### config.mk
export PLATFORM = asap7
export DESIGN_NAME = mem_arbiter
export DESIGN_NICKNAME = d
export VERILOG_FILES = /design/src/rtl/mem_arbiter_pkg.sv /design/src/rtl/mem_arb_prio.sv /design/src/rtl/mem_arbiter.sv
export SDC_FILE = /design/constraint.sdc
export NUM_CORES = 1
export LEC_CHECK = 0
export BUFFER_PORTS_ARGS = -buffer_cell BUFx2_ASAP7_75t_R
export CORE_ASPECT_RATIO = 1.5
export CORE_UTILIZATION = 36
export CORNER = BC
export CTS_BUF_LIST = BUFx4_ASAP7_75t_R BUFx8_ASAP7_75t_R
export CTS_CLUSTER_SIZE = 20
export DETAILED_ROUTE_END_ITERATION = 10
export PLACE_DENSITY_LB_ADDON = 0.2
export SLEW_MARGIN = 20
export SYNTH_ARGS = -nofsm -noshare
export SYNTH_HDL_FRONTEND = slang
export SYNTH_SLANG_ARGS = --single-unit
### constraint.sdc
# times in ps, capacitances in fF
create_clock -name clk -period 275 [get_ports clk]
set_clock_uncertainty 5 [all_clocks]
set_input_delay 82.5 -clock clk [delete_from_list [all_inputs] [get_ports clk]]
set_output_delay 82.5 -clock clk [all_outputs]
set_load 2 [all_outputs]
### src/rtl/mem_arbiter_pkg.sv
// Shared constants and owner encoding for the kanade32 I/D memory arbiter.
package mem_arbiter_pkg;

  localparam int DEF_ADDR_W = 30;
  localparam int DEF_DATA_W = 32;
  localparam int CNT_W      = 4;

  // Who the read data coming out of the RAM next cycle belongs to.
  typedef enum logic [1:0] {
    OWN_NONE = 2'd0,
    OWN_I    = 2'd1,
    OWN_D    = 2'd2
  } owner_e;

endpackage

### src/rtl/mem_arb_prio.sv
// Data-first grant logic with a saturating starvation counter that forces a
// fetch grant after STARVE_LIMIT consecutive denials.
module mem_arb_prio
  import mem_arbiter_pkg::*;
#(
  parameter int STARVE_LIMIT = 4
) (
  input  logic clk,
  input  logic rst_n,
  input  logic i_req,
  input  logic d_req,
  output logic i_gnt,
  output logic d_gnt
);

  localparam logic [CNT_W-1:0] LIMIT = CNT_W'(STARVE_LIMIT);

  logic [CNT_W-1:0] starve_cnt;
  logic             force_i;

  assign force_i = (starve_cnt == LIMIT);

  // Grants are held low during reset so nothing reaches the RAM.
  always_comb begin
    d_gnt = 1'b0;
    i_gnt = 1'b0;
    if (rst_n) begin
      d_gnt = d_req && !(i_req && force_i);
      i_gnt = i_req && !d_gnt;
    end
  end

  always_ff @(posedge clk or negedge rst_n) begin
    if (!rst_n) begin
      starve_cnt <= '0;
    end else if (!i_req || i_gnt) begin
      starve_cnt <= '0;
    end else if (starve_cnt != LIMIT) begin
      starve_cnt <= starve_cnt + 1'b1;
    end
  end

endmodule

### src/rtl/mem_arbiter.sv
// Shares one single-port RAM between fetch (I) and load/store (D) ports,
// routing the one-cycle-late read data back to the port that issued it.
//
// Handshake: a port drives req with addr/we/wdata and keeps them stable until
// it sees gnt high in the same cycle; the access happens on req && gnt. gnt is
// combinational from both reqs and the registered starve count, and a port may
// drop req without ever being granted. A granted read answers with a one-cycle
// rvalid pulse on the following cycle; stores produce no rvalid.
module mem_arbiter
  import mem_arbiter_pkg::*;
#(
  parameter int ADDR_W       = mem_arbiter_pkg::DEF_ADDR_W,
  parameter int DATA_W       = mem_arbiter_pkg::DEF_DATA_W,
  parameter int STARVE_LIMIT = 4
) (
  input  logic              clk,
  input  logic              rst_n,
  input  logic              i_req,
  input  logic [ADDR_W-1:0] i_addr,
  output logic              i_gnt,
  output logic [DATA_W-1:0] i_rdata,
  output logic              i_rvalid,
  input  logic              d_req,
  input  logic              d_we,
  input  logic [ADDR_W-1:0] d_addr,
  input  logic [DATA_W-1:0] d_wdata,
  output logic              d_gnt,
  output logic [DATA_W-1:0] d_rdata,
  output logic              d_rvalid,
  output logic              ram_wren,
  output logic [ADDR_W-1:0] ram_address,
  output logic [DATA_W-1:0] ram_data,
  input  logic [DATA_W-1:0] ram_q
);

  owner_e pend_q;
  owner_e pend_d;

  mem_arb_prio #(
    .STARVE_LIMIT (STARVE_LIMIT)
  ) u_prio (
    .clk   (clk),
    .rst_n (rst_n),
    .i_req (i_req),
    .d_req (d_req),
    .i_gnt (i_gnt),
    .d_gnt (d_gnt)
  );

  // With no winner the RAM sees a harmless read of the fetch address.
  assign ram_address = d_gnt ? d_addr : i_addr;
  assign ram_wren    = d_gnt && d_we;
  assign ram_data    = d_wdata;

  always_comb begin
    pend_d = OWN_NONE;
    if (i_gnt) begin
      pend_d = OWN_I;
    end else if (d_gnt && !d_we) begin
      pend_d = OWN_D;
    end
  end

  // Reset drops any in-flight read so no stale rvalid follows release.
  always_ff @(posedge clk or negedge rst_n) begin
    if (!rst_n) begin
      pend_q <= OWN_NONE;
    end else begin
      pend_q <= pend_d;
    end
  end

  assign i_rdata  = ram_q;
  assign d_rdata  = ram_q;
  assign i_rvalid = (pend_q == OWN_I);
  assign d_rvalid = (pend_q == OWN_D);

endmodule
==> results of run 1 <==
[per-stage QoR]
| stage | hold WS [ps] | area (µm²) | setup slack [ps] |
|---|---|---|---|
| 4_1_cts | 61.2 | 30.7 | -15.0 |
| 5_1_grt | 61.9 | 30.9 | -16.3 |
| 3_5_place_dp | 63.0 | 29.2 | -16.4 |
| 6_report | 60.9 | 30.9 | -13.7 |
| 3_3_place_gp | 62.2 | 29.2 | -15.2 |
| 2_1_floorplan | 58.3 | 26.9 | 8.47 |
[power by group]
part	switching [mW]	leakage, nW	total, mW	internal (mW)
Clock	0.0119	0.228	0.0377	0.0259
Combinational	0.0549	18.5	0.138	0.0830
Sequential	0.00126	0.625	0.0236	0.0223
Total	0.0681	19.4	0.199	0.131
[worst max-delay path by stage]
stage / to / slack, ps
4_1_cts: ram_address[26] / -15
2_1_floorplan: ram_address[23] / 8
6_report: ram_address[26] / -14
3_3_place_gp: ram_address[28] / -15
3_5_place_dp: ram_address[23] / -16
5_1_grt: ram_address[26] / -16
[state kept, by name (all words and copies together) (netlist names)]
register,cells
u_prio.starve_cnt,4
pend_q,2
[layer usage]
metal | track usage, % | wire [µm] | vias to the layer above
M6 | 0.946 | 4 | 0
M1 | - | - | 883
M3 | 13.9 | 325 | 149
M4 | 2.21 | 75 | 181
M5 | 6.94 | 109 | 30
M2 | 13.2 | 216 | 1142
M7 | 0 | 0 | -
[layout make-up]
class                      count  area share [%]
multi-input combinational    142            48.8
timing repair buffer         121            33.8
sequential                     6            7.36
tap                           76            7.17
inverter                       7            1.08
clock buffer                   3           0.990
tie                            6           0.849
[placed cells by master, fill, tap and decap left out, types with 2 or more instances in the layout]
cell          n
AND2x2       32
AND3x1       35
AND4x1        3
AO221x1      24
AO221x2       6
BUFx2        65
BUFx3        44
BUFx4         3
BUFx6f       11
DFFASRHQNx1   6
INVx1         6
OA21x2       31
OR3x1         2
TIEHIx1       6
XOR2x2        2
[repair_timing]
item                                    4_1_cts  5_1_grt
hold buffers                                  0        0
resized for setup                            46        0
pin swaps                                     9        3
gates cloned                                  3        0
endpoints found under the setup margin       33       33
setup buffers                                 1        2
[cells by family (layout without fill, tap and decap cells)]
logic type	count (synthesis)	in the layout	synth area share, %
flops	6	6	8.51
buf+inv	127	131	35.1
other cells	1	6	0.164
compound gates	63	63	29.4
xor+xnor	2	2	1.20
simple gates	77	77	25.6
[critical path, stage by stage]
cell	delay [ps]
BUFx12f	9
NAND2x2	6
OR4x2	44
BUFx6f	20
AO221x2	25
BUFx3	14
==> run summary, run 1 <==
status: complete, but fails checks
failing checks: setup timing
crit share post-route: 105%
CTS root buf: BUFx4
RR Startpoint: u_prio.starve_cnt[0]
max-slew violations: 0
via count of the first global-routing pass: 2,355
ys async rst share: 100%
HP Start: d_we
synthesized area per cell: 0.0968 µm²
crit path launch type: input pin
top cells by area, synth: BUFx2, AO221x1, OA21x2, AND3x1, AND2x2
setup TNS: -371 ps
kind of critical path: in2out
Synthesis Warnings: 1
top_reg_cell synth: DFFASRHQNx1
Port Buffers: 99
Routed Antenna Nets: 0
R2R cell count: 4
die area: 113 µm²
top-count cell post-synth: BUFx2
CP Capture Type: output port
Cell variety after synth: 21
die height: 12.6 µm
Syn Inst Count: 276
Initial Util: 37.4%
final core area utilization: 43.3%
WHS Path Cells: 3
Reg area: 2.27 µm²
GR Overflow Total: 0
largest net degree at the start of global routing: 36
Fmax achieved: 3.46 GHz
fillers: 419
first-pass GRT wire length: 1080 µm
drt first-iter violations: 68
Worst-Margin Slew: 60.1 ps
RSZ-0062 raised after global routing: true
post-route minimum period: 289 ps
GPL Wtd Cong: 0.520
area grow syn2layout: 15.7%
CTS tree: done
leading area contributor after synthesis: BUFx2
Rows: 38
Seq/Total Area, Yosys: 8.51%
Yosys reg bits: 6
hpwl dp: 538 µm
share of post-route cells with drive strength above 1: 69.5%
Synth Cell Area: 26.7 µm²
core footprint: 71.5 µm²
Residual DRC: 0
Worst Hold Class: in2reg
top cell type's share of synthesized area: 31.4%
# setup viols final: 33
I/O pin count: 260
H-tree Lvls: 1
CP required: 188 ps
Vias/cell: 6.61
clk buf depth: 2
FF-to-FF setup slack: 96 ps
worst hold path endpoint: pend_q[1]
total power: 0.199 mW
CTS Buf Count: 3
die width: 9.03 µm
final WL: 731 µm
CP startpoint: i_req
Static Leak: 19.4 nW
Hold Fails Final Rpt: 0
reg2reg end: u_prio.starve_cnt[3]
Reg clk slew, reported paths: 8 ps
First-pass DRT Iterations: 4
gr usage total: 7.44%
Max-Cap Viols: 0
Total Nets Final: 416
n_diodes: 0
Clock Latency Late Sink: 33 ps
clk sinks: 6
Commonest cells post-synth: BUFx2, AND3x1, AND2x2
placed insts: 352
max_slew headroom: 81.2%
Final WS setup: -13.7 ps
Routed wire per std cell: 2.02 µm
Worst IR Drop VDD: 1.13 mV
area of the multi-input gates: 15.1 µm²
Post-Layout Cell Count: 361
detailed-route via count: 2,385
Critical Path AT: 201 ps
critical path peak fanout: 7
pwr/cell area: 6450 nW/µm²
Power figures use the tool's default switching activity.
==> inputs of run 2 (changes only) <==
==> constraint.sdc (replaced) <==
# times in ps, capacitances in fF
create_clock -name clk -period 275 [get_ports clk]
set_clock_uncertainty 5 [all_clocks]
set_input_delay 27.5 -clock clk [delete_from_list [all_inputs] [get_ports clk]]
set_output_delay 27.5 -clock clk [all_outputs]
set_load 2 [all_outputs]
==> run 2 against run 1 <==
Against the previous run:
- the run now ends clean
- core utilization shrank 3.9 points
- power shrank 7.0%
- register-to-register slack gained 4 ps
==> run summary, run 2 (synthesized netlist as in run 1, its figures left out) <==
status: complete, no violations (was complete, but fails checks)
crit path cell chain: INVx1, AND4x1, BUFx3, AO221x1, BUFx2 (was BUFx12f, NAND2x2, OR4x2, BUFx6f, AO221x2, BUFx3)
Initial Util: 37.4% (unchanged)
Port Buffers: 99 (unchanged)
detailed-route via count: 2,349 (was 2,385)
die area: 113 µm² (unchanged)
CTS Buf Count: 3 (unchanged)
most frequent cells in the layout: BUFx2, AND3x1, AND2x2 (was BUFx2, BUFx3, AND3x1)
n_diodes: 0 (unchanged)
I/O pin count: 260 (unchanged)
Top reg by flops: u_prio.starve_cnt (unchanged)
final WL: 682 µm (was 731 µm)
CP Capture Type: output port (unchanged)
pwr/cell area: 6580 nW/µm² (was 6450 nW/µm²)
CTS root buf: BUFx4 (unchanged)
crit share post-route: 92.3% (was 105%)
cell count along the critical path: 5 (was 6)
Worst Hold Class: in2async (was in2reg)
Post-CTS Setup Bufs: 0 (was 1)
first-pass GRT wire length: 1030 µm (was 1080 µm)
max FFs per register: 4 (unchanged)
First-pass DRT Iterations: 4 (unchanged)
drt first-iter violations: 104 (was 68)
crit-path leading delay family: buffers and inverters (was simple AND/OR/NAND/NOR gates)
Worst-Margin Slew: 89.6 ps (was 60.1 ps)
largest net degree at the start of global routing: 41 (was 36)
Critical Path AT: 221 ps (was 201 ps)
Max-Cap Viols: 0 (unchanged)
via count of the first global-routing pass: 2,312 (was 2,355)
Vias/cell: 6.81 (was 6.61)
Largest stage delay, worst path: 54 ps (was 44 ps)
crit path launch type: flop (was input pin)
R2R cell count: 4 (unchanged)
CTS tree: done (unchanged)
WP buf/inv: 3 (unchanged)
Clock Latency Late Sink: 34 ps (was 33 ps)
max-slew violations: 0 (unchanged)
Largest regs: u_prio.starve_cnt x4, pend_q x2 (unchanged)
share of post-route cells with drive strength above 1: 67.3% (was 69.5%)
die width: 9.03 µm (unchanged)
GR Overflow Total: 0 (unchanged)
Total Nets Final: 400 (was 416)
Worst IR Drop VDD: 1.04 mV (was 1.13 mV)
critical path peak fanout: 17 (was 7)
Rows: 38 (unchanged)
clk sinks: 6 (unchanged)
Hold Fails Final Rpt: 0 (unchanged)
die height: 12.6 µm (unchanged)
Fmax achieved: 3.94 GHz (was 3.46 GHz)
gr usage total: 6.95% (was 7.44%)
Static Leak: 15.4 nW (was 19.4 nW)
max_slew headroom: 72.0% (was 81.2%)
kind of critical path: reg2out (was in2out)
Resize count post-CTS: 0 (was 46)
GPL Wtd Cong: 0.525 (was 0.520)
CTS Hold Bufs: 0 (unchanged)
clk buf depth: 2 (unchanged)
commonest non-fill, non-tap cell in the layout: BUFx2 (unchanged)
area grow syn2layout: 5.35% (was 15.7%)
total power: 0.185 mW (was 0.199 mW)
Routed Antenna Nets: 0 (unchanged)
CP required: 243 ps (was 188 ps)
hpwl dp: 502 µm (was 538 µm)
Reg clk slew, reported paths: 9 ps (was 8 ps)
Critical Path Slowest Stage Cell: DFFASRHQNx1 (was OR4x2)
post-route minimum period: 254 ps (was 289 ps)
Routed wire per std cell: 1.98 µm (was 2.02 µm)
core footprint: 71.5 µm² (unchanged)
Residual DRC: 0 (unchanged)
RSZ-0062 raised after global routing: false (was true)
# setup viols final: 0 (was 33)
setup TNS: 0 ps (was -371 ps)
H-tree Lvls: 1 (unchanged)
==> run 2: cell types whose count changed in the layout (fill, tap and decap cells not counted) <==
cell	before	now
NAND2x2	1	0
NAND2x1	1	2
BUFx6f	11	0
BUFx3	44	6
BUFx2	65	99
BUFx12f	1	0
==> run 2: final timing paths <==
path                       slack, ps                  from              endpoint
max reg2reg                      100  u_prio.starve_cnt[0]  u_prio.starve_cnt[3]
max                               21  u_prio.starve_cnt[2]       ram_address[29]
max in group asynchronous        236                 rst_n             pend_q[1]
min reg2reg                       61  u_prio.starve_cnt[3]  u_prio.starve_cnt[3]
min                                4                 rst_n             pend_q[0]
min in group clk                   5                  d_we             pend_q[1]
==> run 2: routing by layer <==
layer  wire length, µm  global-route usage (%)  up-vias
M1                   -                       -      851
M2                 195                    12.1     1124
M3                 318                    13.7      157
M4                  71                    2.17      187
M5                  92                    5.63       30
M6                   4                   0.946        0
M7                   0                       0        -
==> run 2: final cells by class <==
type | count | area, µm²
Tie cell | 6 | 0.262
Multi-Input combinational cell | 142 | 15.0
Inverter | 7 | 0.335
Fill cell | 397 | 43.3
Sequential cell | 6 | 2.27
Tap cell | 76 | 2.22
Clock buffer | 3 | 0.306
Timing Repair Buffer | 105 | 7.74
==> run 2: metrics by stage <==
| stage | cell area (µm²) | worst slack [ps] | util, % | std cells | hold WS [ps] |
|---|---|---|---|---|---|
| CTS | 28.2 | 22.1 | 39.4 | 345 | 5.26 |
| global route | 28.2 | 14.1 | 39.4 | 345 | 5.85 |
| finish | 28.2 | 21.1 | 39.4 | 345 | 4.30 |
| detailed placement | 27.8 | 58.2 | 39.0 | 342 | 40.7 |
| global placement | 27.8 | 59.5 | 39.0 | 342 | 40.2 |
| floorplan | 26.9 | 93.5 | - | 281 | 5.60 |
==> run 2: report_power, final <==
| part | internal (mW) | total (mW) | switching [mW] |
|---|---|---|---|
| registers | 0.0223 | 0.0240 | 0.00167 |
| logic | 0.0714 | 0.124 | 0.0522 |
| clock network | 0.0259 | 0.0377 | 0.0118 |
| total | 0.120 | 0.185 | 0.0657 |
